$ cat src/rtl/seqmul_pkg.sv
// Shared constants and state encoding for the sequential shift-add multiplier.
// The early-zero shortcut is enabled by defining SEQMUL_EARLY_ZERO_EN.
package seqmul_pkg;
  localparam int SEQMUL_WIDTH = 8;
  localparam int ST_W         = 3;

  typedef logic [ST_W-1:0] seqmul_state_t;

  localparam seqmul_state_t IDLE  = 3'd0;
  localparam seqmul_state_t LOAD  = 3'd1;
  localparam seqmul_state_t CHECK = 3'd2;
  localparam seqmul_state_t TEST  = 3'd3;
  localparam seqmul_state_t ADD   = 3'd4;
  localparam seqmul_state_t SHIFT = 3'd5;
  localparam seqmul_state_t DONE  = 3'd6;
endpackage

$ cat src/rtl/seqmul_ctrl.sv
// Multiplier controller FSM. busy/done are registered one edge behind the state.
// SEQMUL_EARLY_ZERO_EN lets CHECK jump straight to DONE on a zero operand.
module seqmul_ctrl
  import seqmul_pkg::*;
(
  input  logic clk,
  input  logic rst,
  input  logic start,
  input  logic finish,
  input  logic q0,
  input  logic zero_op,
  input  logic cnt_last,
  output logic load,
  output logic clr,
  output logic add,
  output logic shift,
  output logic busy,
  output logic done,
  output logic early_done
);
`ifdef SEQMUL_EARLY_ZERO_EN
  localparam bit EARLY_EN = 1'b1;
`else
  localparam bit EARLY_EN = 1'b0;
`endif

  seqmul_state_t r_state, w_next;
  logic          r_busy, r_done;
  logic          w_fin_ack;

  // finish is only honoured once done is actually visible to the requester
  assign w_fin_ack  = (r_state == DONE) && r_done && finish;
  assign load       = (r_state == IDLE) && start;
  assign clr        = (r_state == LOAD);
  assign add        = (r_state == ADD);
  assign shift      = (r_state == SHIFT);
  assign early_done = (r_state == CHECK) && zero_op && EARLY_EN;
  assign busy       = r_busy;
  assign done       = r_done;

  always_comb begin
    w_next = r_state;
    case (r_state)
      IDLE:    if (start) w_next = LOAD;
      LOAD:    w_next = CHECK;
      CHECK:   w_next = early_done ? DONE : TEST;
      TEST:    w_next = q0 ? ADD : SHIFT;
      ADD:     w_next = SHIFT;
      SHIFT:   w_next = cnt_last ? DONE : TEST;
      DONE:    if (w_fin_ack) w_next = IDLE;
      default: w_next = IDLE;
    endcase
  end

  always_ff @(posedge clk) begin
    if (rst) begin
      r_state <= IDLE;
      r_busy  <= 1'b0;
      r_done  <= 1'b0;
    end else begin
      r_state <= w_next;
      r_busy  <= (r_state != IDLE) && !w_fin_ack;
      r_done  <= (r_state == DONE) && !w_fin_ack;
    end
  end
endmodule

$ cat src/rtl/seq_multiplier.sv
// Unsigned shift-add multiplier datapath: {A,Q} accumulates the product over WIDTH iterations.
// Define SEQMUL_EARLY_ZERO_EN to finish immediately when an operand is zero.
module seq_multiplier
  import seqmul_pkg::*;
#(
  parameter int WIDTH = SEQMUL_WIDTH
) (
  input  logic               clk,
  input  logic               rst,
  input  logic               start,
  input  logic [WIDTH-1:0]   a_in,
  input  logic [WIDTH-1:0]   b_in,
  input  logic               finish,
  output logic               busy,
  output logic               done,
  output logic [2*WIDTH-1:0] product,
  output logic               overflow,
  output logic               zero_op
);
  localparam int CW = $clog2(WIDTH + 1);

  logic [WIDTH-1:0] r_m, r_q, r_a;
  logic             r_c;
  logic [CW-1:0]    r_cnt;
  logic             r_overflow, r_zero_op;

  logic             w_load, w_clr, w_add, w_shift, w_early_done, w_cnt_last;
  logic [WIDTH:0]   w_sum;
  logic [WIDTH-1:0] w_a_shift;

  assign w_sum      = {1'b0, r_a} + {1'b0, r_m};
  assign w_a_shift  = {r_c, r_a[WIDTH-1:1]};
  assign w_cnt_last = (r_cnt == CW'(WIDTH - 1));

  seqmul_ctrl u_ctrl (
    .clk        (clk),
    .rst        (rst),
    .start      (start),
    .finish     (finish),
    .q0         (r_q[0]),
    .zero_op    (r_zero_op),
    .cnt_last   (w_cnt_last),
    .load       (w_load),
    .clr        (w_clr),
    .add        (w_add),
    .shift      (w_shift),
    .busy       (busy),
    .done       (done),
    .early_done (w_early_done)
  );

  always_ff @(posedge clk) begin
    if (rst) begin
      r_m        <= '0;
      r_q        <= '0;
      r_a        <= '0;
      r_c        <= 1'b0;
      r_cnt      <= '0;
      r_overflow <= 1'b0;
      r_zero_op  <= 1'b0;
    end else begin
      if (w_load) begin
        r_m <= a_in;
        r_q <= b_in;
      end
      if (w_clr) begin
        r_a        <= '0;
        r_c        <= 1'b0;
        r_cnt      <= '0;
        r_overflow <= 1'b0;
        r_zero_op  <= (r_m == '0) || (r_q == '0);
      end
      if (w_add) {r_c, r_a} <= w_sum;
      // last shift: the high half is final, so the overflow flag is captured here
      if (w_shift) begin
        r_c   <= 1'b0;
        r_a   <= w_a_shift;
        r_q   <= {r_a[0], r_q[WIDTH-1:1]};
        r_cnt <= r_cnt + 1'b1;
        if (w_cnt_last) r_overflow <= |w_a_shift;
      end
      // skipped iterations would have shifted Q out completely
      if (w_early_done) begin
        r_q        <= '0;
        r_overflow <= 1'b0;
      end
    end
  end

  assign product  = {r_a, r_q};
  assign overflow = r_overflow;
  assign zero_op  = r_zero_op;
endmodule

$ cat config.mk
export PLATFORM = ihp-sg13g2
export DESIGN_NAME = seq_multiplier
export DESIGN_NICKNAME = d
export VERILOG_FILES = /design/src/rtl/seqmul_pkg.sv /design/src/rtl/seqmul_ctrl.sv /design/src/rtl/seq_multiplier.sv
export SDC_FILE = /design/constraint.sdc
export NUM_CORES = 1
export LEC_CHECK = 0
export ABC_CLOCK_PERIOD_IN_PS = 3100
export CAP_MARGIN = 20
export CORE_UTILIZATION = 65
export CTS_CLUSTER_SIZE = 6
export DETAILED_ROUTE_END_ITERATION = 8
export DONT_BUFFER_PORTS = 1
export PLACE_DENSITY_LB_ADDON = 0.3
export REMOVE_ABC_BUFFERS = 1
export SYNTH_ARGS = -nofsm -noshare
export SYNTH_HDL_FRONTEND = slang
export SYNTH_SLANG_ARGS = --single-unit
$ cat constraint.sdc
create_clock -name clk -period 3.1 [get_ports clk]
set_input_delay 0.62 -clock clk [delete_from_list [all_inputs] [get_ports clk]]
set_output_delay 0.62 -clock clk [all_outputs]
set_load 0.01 [all_outputs]
* Yosys cells after proc, flatten, opt, wreduce, memory -nomap -nowiden
Cells that the tools add are included.
Word-level totals: output and inout port bits 20, memory bits (read-only) 0, register bits 36, logic and storage cells 56, RAM bits 0, latch bits 0, memories kept 0
Operators by class: multiply operators 0, div/mod/pow operators 0, reductions and logical operators 18, bitwise operators 0, magnitude comparators 0, shift-type cells 0, add/sub/neg operators 2, multiplexer cells 17, equality and inequality tests 9
Operator list (number):
- $mux W8 | 5
- $pmux W3 S7 | 1
- $logic_not A8 Y1 | 2
- $add A8 B8 Y9 | 1
- $eq A3 B3 Y1 const B | 3
- $mux W3 | 3
- $mux W4 | 2
- $reduce_or A8 Y1 | 1
- $eq A3 B2 Y1 const B | 2
- $mux W1 | 6
- $reduce_bool A2 Y1 | 3
- $reduce_bool A3 Y1 | 2
- $logic_and A1 B1 Y1 | 5
- $add A4 B1 Y4 const B | 1
- $eq A4 B3 Y1 const B | 1
- $eq A3 B1 Y1 const B | 1
- $logic_not A3 Y1 | 1
- $ne A2 B1 Y1 const B | 1
- $ne A2 B2 Y1 const B | 1
- $reduce_and A2 Y1 | 1
- $reduce_or A2 Y1 | 1
- $logic_not A1 Y1 | 1
- $logic_or A1 B1 Y1 | 1

* Longest topological paths before layout
Gate-level depths: netlist of run 1.
word-level depth 5, depth in mapped cells 9, mapped depth without buffers 6

* Cells and area by module
A second synthesis of run 1 with hierarchy kept.
Unflattened totals: cell total of the unflattened synthesis 263, area, all modules 3942.4 um^2
By module, submodules not included:
- seq_multiplier | seq. area each 1518.7 um^2, cells each 225, area an instance 3358.2 um^2, instances 1
- seqmul_ctrl | seq. area each 244.9 um^2, cells each 38, area an instance 584.2 um^2, instances 1

* Least setup slack after synthesis of run 1
No wires, ideal clock.
path kind input to register, from in start, to reg r_q[6], path slack 1756 ps, stages 7, arrival 1222 ps, library setup time 122 ps, required time 2978 ps, cell sequence inv_1 -> nor4_2 -> buf_2 -> nand2_1 -> a21oi_1 -> a21oi_1 -> nor2_1
On the way: word-level cells in the longest chain between the ends 2
RTL lines:
- from (decl) | RTL line seq_multiplier.sv:10 | input logic start,
- $logic_and A1 B1 Y1 | RTL line seqmul_ctrl.sv:33 | assign load = (r_state == IDLE) && start;
- $reduce_bool A2 Y1 (no source line)
- to (signal assigned) | RTL line seq_multiplier.sv:64 | r_q <= b_in;
- to (signal assigned) | RTL line seq_multiplier.sv:78 | r_q <= {r_a[0], r_q[WIDTH-1:1]};
- to (decl) | RTL line seq_multiplier.sv:22 | logic [WIDTH-1:0] r_m, r_q, r_a;
Every way passes these cells. A chain may end at the register's enable or synchronous reset.

* Worst setup path in the final report of run 1
from reg u_ctrl.r_state[1], to reg r_q[3]
On the way: word-level cells in the longest chain between the ends 3, elaborated cells on any way between the ends 5, those cells by class eq/ne: 1; mux: 1; reduce/logical: 3
RTL lines:
- from (decl) | RTL line seqmul_ctrl.sv:27 | seqmul_state_t r_state, w_next;
- from (signal assigned) | RTL line seqmul_ctrl.sv:61 | r_state <= w_next;
- $logic_not A3 Y1 | RTL line seqmul_ctrl.sv:33
- $logic_and A1 B1 Y1 | RTL line seqmul_ctrl.sv:33
- $reduce_bool A2 Y1 (no source line)
Parallel ways exist; a longest one is shown, timed or not.

==> results of run 1 <==
[flip-flops by register name, indices dropped and copies added (netlist names)]
name and cells:
r_a 8, r_m 8, r_q 8, r_cnt 4, u_ctrl.r_state 3, overflow 1, r_c 1, u_ctrl.busy 1
u_ctrl.done 1, zero_op 1
[placed cells by master (no fill, tap or decap), types with 4 or more instances in the layout]
cell type        Yosys  layout
sg13g2_a22oi_1      16      16
sg13g2_or2_1         4       4
sg13g2_nor3_1        7       7
sg13g2_o21ai_1      13      13
sg13g2_nor4_1        6       6
sg13g2_a21o_1        6       6
sg13g2_nand2_1      46      46
sg13g2_xnor2_1      11      11
sg13g2_nand3_1       8       8
sg13g2_tiehi         1      36
sg13g2_dfrbpq_1     36      36
sg13g2_a21oi_1      41      41
sg13g2_nand2b_1      7       7
sg13g2_and2_1        4       4
sg13g2_nor2_1       31      31
sg13g2_inv_1         6      10
sg13g2_buf_1         9      16
sg13g2_buf_4         1       9
[metal layers]
layer / vias to the layer above / wire [um]
Metal5: - / 1
Metal4: 2 / 290
Metal3: 54 / 3305
Metal2: 845 / 3656
Metal1: 1036 / -
[worst max-delay path, cell delays in order, from the launching register on]
cell and delay, ns:
sg13g2_dfrbpq_1 0.22, sg13g2_buf_1 0.13, sg13g2_buf_1 0.15, sg13g2_nor4_2 0.27
sg13g2_buf_1 0.17, sg13g2_buf_1 0.18, sg13g2_nand2_1 0.10, sg13g2_a21oi_1 0.08
sg13g2_a21oi_1 0.04, sg13g2_nor2_1 0.05
[area by class of cell]
cell class	count	area, um2	share of cell area
clock inverter	4	21.77	0.005025
sequential	36	1764	0.4070
multi-input combinational	215	2007	0.4631
timing repair buffer	16	116.1	0.02680
clock buffer	9	130.6	0.03015
tie	36	261.3	0.06030
inverter	6	32.66	0.007538
[metrics by stage]
| stage | setup WS (ns) | instances | area [um2] |
|---|---|---|---|
| 2_1_floorplan | 1.679 | 293 | 4064 |
| 3_3_place_gp | 1.532 | 309 | 4180 |
| 3_5_place_dp | 1.486 | 309 | 4180 |
| 4_1_cts | 1.592 | 322 | 4333 |
| 5_1_grt | 1.429 | 322 | 4333 |
| 6_report | 1.584 | 322 | 4333 |
[logic make-up after synthesis]
| family | count (synthesis) | synth area share |
|---|---|---|
| AND/OR/NAND/NOR | 123 | 0.2556 |
| multiplexers | 2 | 0.009031 |
| other | 1 | 0.001806 |
| flip-flops | 36 | 0.4389 |
| XOR/XNOR | 13 | 0.04696 |
| AO/OA/AOI/OAI | 77 | 0.1877 |
| buffers and inverters | 27 | 0.06005 |
[worst paths after layout]
path | start | endpoint | slack, ns | cells after the start
setup / recovery | u_ctrl.r_state[1]$_SDFFE_PP0P_ | r_q[3]$_SDFFE_PP0P_ | 1.58 | 9
hold / removal | r_m[4]$_SDFFE_PP0P_ | r_m[4]$_SDFFE_PP0P_ | 0.30 | 2
setup reg to reg | u_ctrl.r_state[1]$_SDFFE_PP0P_ | r_q[3]$_SDFFE_PP0P_ | 1.58 | 9
hold reg to reg | r_m[4]$_SDFFE_PP0P_ | r_m[4]$_SDFFE_PP0P_ | 0.30 | 2
[power by group through the flow]
stage | Combinational, W | Clock (W) | Sequential [W]
detailed placement | 0.000111 | 0 | 0.000699
global route | 0.000129 | 0.000246 | 0.000694
finish | 0.000113 | 0.000218 | 0.000690
global placement | 0.000107 | 0 | 0.000698
CTS | 0.000111 | 0.000226 | 0.000691
floorplan | 0.0000788 | 0 | 0.000695
==> run_summary.xml, run 1 <==
<?xml version="1.0" encoding="UTF-8"?>
<metrics>
  <group name="run_status">
    <metric name="outcome" unit="">finished clean</metric>
  </group>
  <group name="global_route">
    <metric name="grt_pass1_wl" unit="um">11870</metric>
    <metric name="grt_pass1_vias" unit="">1908</metric>
    <metric name="global_route.usage.metal3" unit="">0.1310</metric>
    <metric name="groute.layer.metal4.usage" unit="">0.002251</metric>
    <metric name="grt.metal2_usage" unit="">0.2093</metric>
    <metric name="top_usage_layer" unit="">Metal2</metric>
    <metric name="grt_start_max_net_pins" unit="">37</metric>
    <metric name="global_router_s_overall_resource_usage" unit="">0.08329</metric>
    <metric name="grt_antenna_before_repair" unit="">0</metric>
    <metric name="gr-total-overflow" unit="">0</metric>
  </group>
  <group name="finish">
    <metric name="nNetsFinal" unit="">340</metric>
    <metric name="final_layout_size_suffix_gt1_frac" unit="">0.03416</metric>
    <metric name="finalCoreUtilization" unit="">0.7325</metric>
    <metric name="antennaDiodeCount" unit="">0</metric>
    <metric name="nFillCells" unit="">297</metric>
    <metric name="syn_to_final_growth" unit="%">7.810</metric>
  </group>
  <group name="floorplanning">
    <metric name="dieArea" unit="mm2">0.01291</metric>
    <metric name="io_pins" unit="">40</metric>
    <metric name="core_area" unit="mm2">0.005915</metric>
    <metric name="tapcell.inserted" unit="">0</metric>
    <metric name="die_width" unit="um">113.6</metric>
    <metric name="start_util" unit="">0.6794</metric>
    <metric name="core.rowCount" unit="">20</metric>
    <metric name="die_height" unit="um">113.6</metric>
  </group>
  <group name="clock_network">
    <metric name="clkLatencyLatePin" unit="ns">0.22</metric>
    <metric name="cts.path.max_buffers" unit="">2</metric>
    <metric name="cts_buffers" unit="">9</metric>
    <metric name="cts_tree" unit="">done</metric>
    <metric name="ctsHtreeMaxLevel" unit="">3</metric>
    <metric name="post_cts_resized" unit="">0</metric>
    <metric name="clkSlewWorstSetupHoldPaths" unit="ns">0.04</metric>
    <metric name="root_buffer" unit="">sg13g2_buf_4</metric>
    <metric name="clock_sinks" unit="">36</metric>
    <metric name="cts.repair_timing.setup_buffer_count" unit="">0</metric>
    <metric name="post_cts_hold_buffer_count" unit="">0</metric>
  </group>
  <group name="power">
    <metric name="ir_drop" unit="mV">2.196</metric>
    <metric name="power.combinational.fraction" unit="">0.111</metric>
    <metric name="power_density" unit="mW/mm2">235.9</metric>
    <metric name="fin_total_pwr" unit="W">0.001022</metric>
    <metric name="cellLeakagePower" unit="nW">112.1</metric>
    <metric name="pwr-share-clk" unit="">0.214</metric>
    <metric name="internal_power" unit="W">0.0008173</metric>
    <metric name="power.switching" unit="W">0.0002048</metric>
    <metric name="sequentialPowerShare" unit="">0.675</metric>
    <metric name="power_switching_share" unit="">0.2004</metric>
  </group>
  <group name="logic_synthesis">
    <metric name="netlist_top_cells_count" unit="">46 x sg13g2_nand2_1, 41 x sg13g2_a21oi_1, 36 x sg13g2_dfrbpq_1</metric>
    <metric name="post_synthesis_cells" unit="">279</metric>
    <metric name="postSynthRegisterBits" unit="">36</metric>
    <metric name="post_synthesis_sequential_area_ratio" unit="">0.4389</metric>
    <metric name="post_synth.cell_area_avg" unit="um2">14.40</metric>
    <metric name="synth.yosys.warnings" unit="">1</metric>
    <metric name="ys.flop_type" unit="">sg13g2_dfrbpq_1</metric>
    <metric name="synth_most_common_cell" unit="">sg13g2_nand2_1</metric>
    <metric name="synthesis.area" unit="mm2">0.004019</metric>
    <metric name="synth_top_area_cell" unit="">sg13g2_dfrbpq_1</metric>
    <metric name="synth.top_cell.area_share" unit="">0.4389</metric>
    <metric name="synth_cell_type_count" unit="">27</metric>
    <metric name="yosys-top-cells-area" unit="">sg13g2_dfrbpq_1 44%, sg13g2_a21oi_1 9.3%, sg13g2_nand2_1 8.3%</metric>
  </group>
  <group name="drt">
    <metric name="viasPerCell" unit="">6.016</metric>
    <metric name="detail_route.wl_per_cell" unit="um">22.52</metric>
    <metric name="drcViolationCount" unit="">0</metric>
    <metric name="detailroute.via_count" unit="">1937</metric>
    <metric name="antenna_violating_nets_post_route" unit="">0</metric>
    <metric name="drt_iter0_drc" unit="">112</metric>
    <metric name="wl" unit="um">7253</metric>
    <metric name="detail_route.first_pass.iterations" unit="">4</metric>
  </group>
  <group name="sta">
    <metric name="finalCritPeriodShare" unit="">0.4891</metric>
    <metric name="count_of_final_max_slew_check_failures" unit="">0</metric>
    <metric name="finalSetupTns" unit="ns">0</metric>
    <metric name="max_fanout_violation_count" unit="">0</metric>
    <metric name="hold_viol" unit="">0</metric>
    <metric name="unrepaired_setup_endpoints_after_global_routing" unit="">false</metric>
    <metric name="fin_crit" unit="ns">1.516</metric>
    <metric name="fin_worst_hold_slack" unit="ns">0.3030</metric>
    <metric name="worst_clock_skew" unit="ns">0.005084</metric>
    <metric name="setup-violations-final" unit="">0</metric>
    <metric name="max_slew_margin" unit="">0.8826</metric>
    <metric name="worst-slew-pin-transition" unit="ns">0.2944</metric>
    <metric name="achievable-frequency" unit="MHz">659.5</metric>
  </group>
  <group name="hold_path">
    <metric name="worst_hold_path_type" unit="">reg2reg</metric>
  </group>
  <group name="critical_path">
    <metric name="crit_type" unit="">reg2reg</metric>
    <metric name="cp-end-kind" unit="">flip-flop</metric>
    <metric name="critical_path_arrival" unit="ns">1.62</metric>
    <metric name="cp_data_required_time" unit="ns">3.20</metric>
    <metric name="crit_path_max_fanout" unit="">8</metric>
    <metric name="crit_path_start_kind" unit="">flip-flop</metric>
  </group>
  <group name="run">
    <metric name="cap_violations" unit="">0</metric>
  </group>
  <group name="place">
    <metric name="detailed_place_hpwl" unit="um">5517</metric>
    <metric name="gpl.final_weighted_congestion" unit="">0.5161</metric>
    <metric name="buffer_ports.inserted" unit="">0</metric>
  </group>
</metrics>
Note: power is estimated with default switching activity, not from simulation.
==> run 2: changes to the inputs <==
--- a/config.mk
+++ b/config.mk
@@ -5,9 +5,9 @@
 export SDC_FILE = /design/constraint.sdc
 export NUM_CORES = 1
 export LEC_CHECK = 0
-export ABC_CLOCK_PERIOD_IN_PS = 3100
+export ABC_CLOCK_PERIOD_IN_PS = 1430
 export CAP_MARGIN = 20
-export CORE_UTILIZATION = 65
+export CORE_UTILIZATION = 63
 export CTS_CLUSTER_SIZE = 6
 export DETAILED_ROUTE_END_ITERATION = 8
 export DONT_BUFFER_PORTS = 1
==> constraint.sdc (replaced) <==
create_clock -name clk -period 1.43 [get_ports clk]
set_input_delay 0.286 -clock clk [delete_from_list [all_inputs] [get_ports clk]]
set_output_delay 0.286 -clock clk [all_outputs]
set_load 0.01 [all_outputs]
==> run 2 against run 1 <==
  * First-iteration DRC count is 51% higher
  * Sequential power is 120% higher
  * Sequential share of layout area is 0.47 points lower
  * Critical endpoint is now r_a[7]$_SDFFE_PP0P_
  * Highest routed layer unchanged
==> run_summary.xml, run 2 (same netlist as run 1, synthesis figures left out) <==
<?xml version="1.0" encoding="UTF-8"?>
<metrics>
  <group name="critical_path">
    <metric name="critical_path.reg2reg.endpoint" unit="">r_a[7]$_SDFFE_PP0P_</metric>
    <metric name="r2r_start" unit="">r_m[0]$_SDFFE_PP0P_</metric>
    <metric name="cp_slowest_stage_delay" unit="ns">0.23</metric>
    <metric name="crit_type" unit="">reg2reg</metric>
    <metric name="critical_path.top_delay_family" unit="">compound AO/OA/AOI/OAI gates</metric>
    <metric name="worstRegToRegCells" unit="">6</metric>
    <metric name="cp_data_required_time" unit="ns">1.53</metric>
    <metric name="critical_path_arrival" unit="ns">1.38</metric>
    <metric name="crit_path_start_kind" unit="">flip-flop</metric>
    <metric name="worst-path-buf-inv" unit="">0</metric>
    <metric name="cp-end-kind" unit="">flip-flop</metric>
    <metric name="rrSetupSlack" unit="ns">0.14</metric>
    <metric name="cp_num_cells" unit="">6</metric>
    <metric name="sequence_of_cells_on_the_critical_path" unit="">a22oi_1, o21ai_1, a21oi_1, nor4_2, xnor2_1, a21o_1</metric>
    <metric name="slowest_stage" unit="">sg13g2_dfrbpq_1</metric>
    <metric name="crit_path_max_fanout" unit="">5</metric>
  </group>
  <group name="clock_network">
    <metric name="root_buffer" unit="">sg13g2_buf_4</metric>
    <metric name="post_cts_hold_buffer_count" unit="">0</metric>
    <metric name="post_cts_resized" unit="">0</metric>
    <metric name="clkSlewWorstSetupHoldPaths" unit="ns">0.05</metric>
    <metric name="cts_buffers" unit="">9</metric>
    <metric name="cts.repair_timing.setup_buffer_count" unit="">0</metric>
    <metric name="ctsHtreeMaxLevel" unit="">3</metric>
    <metric name="cts.path.max_buffers" unit="">2</metric>
    <metric name="clock_sinks" unit="">36</metric>
    <metric name="cts_tree" unit="">done</metric>
    <metric name="clkLatencyLatePin" unit="ns">0.22</metric>
  </group>
  <group name="drt">
    <metric name="wl" unit="um">7491</metric>
    <metric name="highest-signal-layer" unit="">Metal5</metric>
    <metric name="viasPerCell" unit="">6.097</metric>
    <metric name="detailroute.via_count" unit="">2006</metric>
    <metric name="antenna_violating_nets_post_route" unit="">0</metric>
    <metric name="metal3WireLength" unit="um">3391</metric>
    <metric name="detail_route.first_pass.iterations" unit="">4</metric>
    <metric name="drt-metal2-wl" unit="um">3840</metric>
    <metric name="detail_route.wl_per_cell" unit="um">22.77</metric>
    <metric name="drcViolationCount" unit="">0</metric>
    <metric name="metal4_layer_wire_length_in_the_routed_design" unit="um">247</metric>
    <metric name="drt_iter0_drc" unit="">169</metric>
  </group>
  <group name="sta">
    <metric name="achievable-frequency" unit="MHz">777.6</metric>
    <metric name="hold_viol" unit="">0</metric>
    <metric name="finalSetupTns" unit="ns">0</metric>
    <metric name="fin_ws" unit="ns">0.1440</metric>
    <metric name="worst_clock_skew" unit="ns">0.009054</metric>
    <metric name="worst-slew-pin-transition" unit="ns">0.3577</metric>
    <metric name="setup-violations-final" unit="">0</metric>
    <metric name="max_slew_margin" unit="">0.8573</metric>
    <metric name="unrepaired_setup_endpoints_after_global_routing" unit="">false</metric>
    <metric name="finalCritPeriodShare" unit="">0.8993</metric>
    <metric name="max_fanout_violation_count" unit="">0</metric>
    <metric name="count_of_final_max_slew_check_failures" unit="">0</metric>
    <metric name="fin_crit" unit="ns">1.286</metric>
  </group>
  <group name="global_route">
    <metric name="grt_start_max_net_pins" unit="">37</metric>
    <metric name="grt_pass1_vias" unit="">1924</metric>
    <metric name="gr-total-overflow" unit="">0</metric>
    <metric name="global_router_s_overall_resource_usage" unit="">0.08287</metric>
    <metric name="grt_pass1_wl" unit="um">11870</metric>
    <metric name="grt_antenna_before_repair" unit="">0</metric>
  </group>
  <group name="hold_path">
    <metric name="timing.hold.worst.start" unit="">rst</metric>
    <metric name="worst_hold_path_type" unit="">in2reg</metric>
    <metric name="min_path_cells" unit="">1</metric>
    <metric name="whs_endpoint" unit="">r_m[6]$_SDFFE_PP0P_</metric>
  </group>
  <group name="finish">
    <metric name="final_layout_size_suffix_gt1_frac" unit="">0.03343</metric>
    <metric name="nNetsFinal" unit="">347</metric>
    <metric name="layout.cells.most_common_list" unit="">46 x sg13g2_nand2_1, 41 x sg13g2_a21oi_1, 36 x sg13g2_dfrbpq_1, 36 x sg13g2_tiehi, 31 x sg13g2_nor2_1</metric>
    <metric name="layout_commonest_cell" unit="">sg13g2_nand2_1</metric>
    <metric name="top_regs" unit="">r_a (8), r_m (8), r_q (8)</metric>
    <metric name="antennaDiodeCount" unit="">0</metric>
    <metric name="finalCoreUtilization" unit="">0.7321</metric>
    <metric name="syn_to_final_growth" unit="%">9.074</metric>
  </group>
  <group name="floorplanning">
    <metric name="die_height" unit="um">114.9</metric>
    <metric name="die_width" unit="um">114.9</metric>
    <metric name="dieArea" unit="mm2">0.01320</metric>
    <metric name="start_util" unit="">0.6712</metric>
    <metric name="core.rowCount" unit="">20</metric>
    <metric name="core_area" unit="mm2">0.005988</metric>
    <metric name="tapcell.inserted" unit="">0</metric>
    <metric name="io_pins" unit="">40</metric>
  </group>
  <group name="place">
    <metric name="buffer_ports.inserted" unit="">0</metric>
    <metric name="gpl.final_weighted_congestion" unit="">0.5267</metric>
    <metric name="detailed_place_hpwl" unit="um">5709</metric>
    <metric name="dp_slack" unit="ns">0.1689</metric>
  </group>
  <group name="power">
    <metric name="sequentialPowerShare" unit="">0.670</metric>
    <metric name="power_switching_share" unit="">0.2038</metric>
    <metric name="power_density" unit="mW/mm2">508.9</metric>
    <metric name="ir_drop" unit="mV">13.96</metric>
    <metric name="pwr-share-clk" unit="">0.214</metric>
    <metric name="power.switching" unit="W">0.0004546</metric>
    <metric name="power.combinational.fraction" unit="">0.116</metric>
    <metric name="internal_power" unit="W">0.001776</metric>
    <metric name="cellLeakagePower" unit="nW">118.0</metric>
  </group>
  <group name="run">
    <metric name="cap_violations" unit="">0</metric>
  </group>
  <group name="run_status">
    <metric name="outcome" unit="">finished clean</metric>
  </group>
</metrics>
==> run 2: cell types whose count changed in the layout (fill, tap and decap cells not counted) <==
cell and delta:
sg13g2_buf_1 +7
==> run 2: layout make-up <==
cell class,count,area [um2]
multi-input combinational,215,2007
clock buffer,9,130.6
inverter,6,32.66
clock inverter,4,21.77
fill,284,1604
tie,36,261.3
sequential,36,1764
timing repair buffer,23,166.9
==> run 2: routing by layer <==
metal,GRT usage,vias to the layer above
Metal5,0,-
Metal4,0,3
Metal3,0.1308,43
Metal2,0.2100,913
Metal1,-,1047
==> run 2: power by group through the flow <==
stage               logic, W  clock network [W]  registers (W)
floorplan           0.000171                  0        0.00151
global placement    0.000246                  0        0.00151
detailed placement  0.000253                  0        0.00151
CTS                 0.000255           0.000486        0.00149
global route        0.000292           0.000531        0.00150
finish              0.000258           0.000478        0.00149
==> run 2: worst register-to-register path: stages, from the launching register on <==
cell             delay (ns)
sg13g2_dfrbpq_1        0.23
sg13g2_a22oi_1         0.11
sg13g2_o21ai_1         0.20
sg13g2_a21oi_1         0.13
sg13g2_nor4_2          0.22
sg13g2_xnor2_1         0.15
sg13g2_a21o_1          0.13
==> run 2: metrics by stage <==
step / cell area, um2 / total power (W) / hold slack (ns) / cells
floorplan: 4064 / 0.001678 / 0.3019 / 293
global placement: 4231 / 0.001755 / 0.3218 / 316
detailed placement: 4231 / 0.001764 / 0.3273 / 316
CTS: 4384 / 0.002234 / 0.1165 / 329
global route: 4384 / 0.002323 / 0.1008 / 329
finish: 4384 / 0.002231 / 0.1164 / 329
==> run 2: how the worst max path moves through the flow <==
stage	from	to	slack, ns
6_report	r_m[0]$_SDFFE_PP0P_	r_a[7]$_SDFFE_PP0P_	0.14
3_3_place_gp	u_ctrl.r_state[0]$_SDFFE_PP0P_	r_cnt[3]$_SDFFE_PP0P_	0.24
4_1_cts	r_m[0]$_SDFFE_PP0P_	r_a[7]$_SDFFE_PP0P_	0.15
2_1_floorplan	u_ctrl.r_state[2]$_SDFFE_PP0P_	r_a[4]$_SDFFE_PP0P_	0.22
5_1_grt	r_m[0]$_SDFFE_PP0P_	r_a[7]$_SDFFE_PP0P_	0.03
3_5_place_dp	r_m[0]$_SDFFE_PP0P_	r_a[7]$_SDFFE_PP0P_	0.17
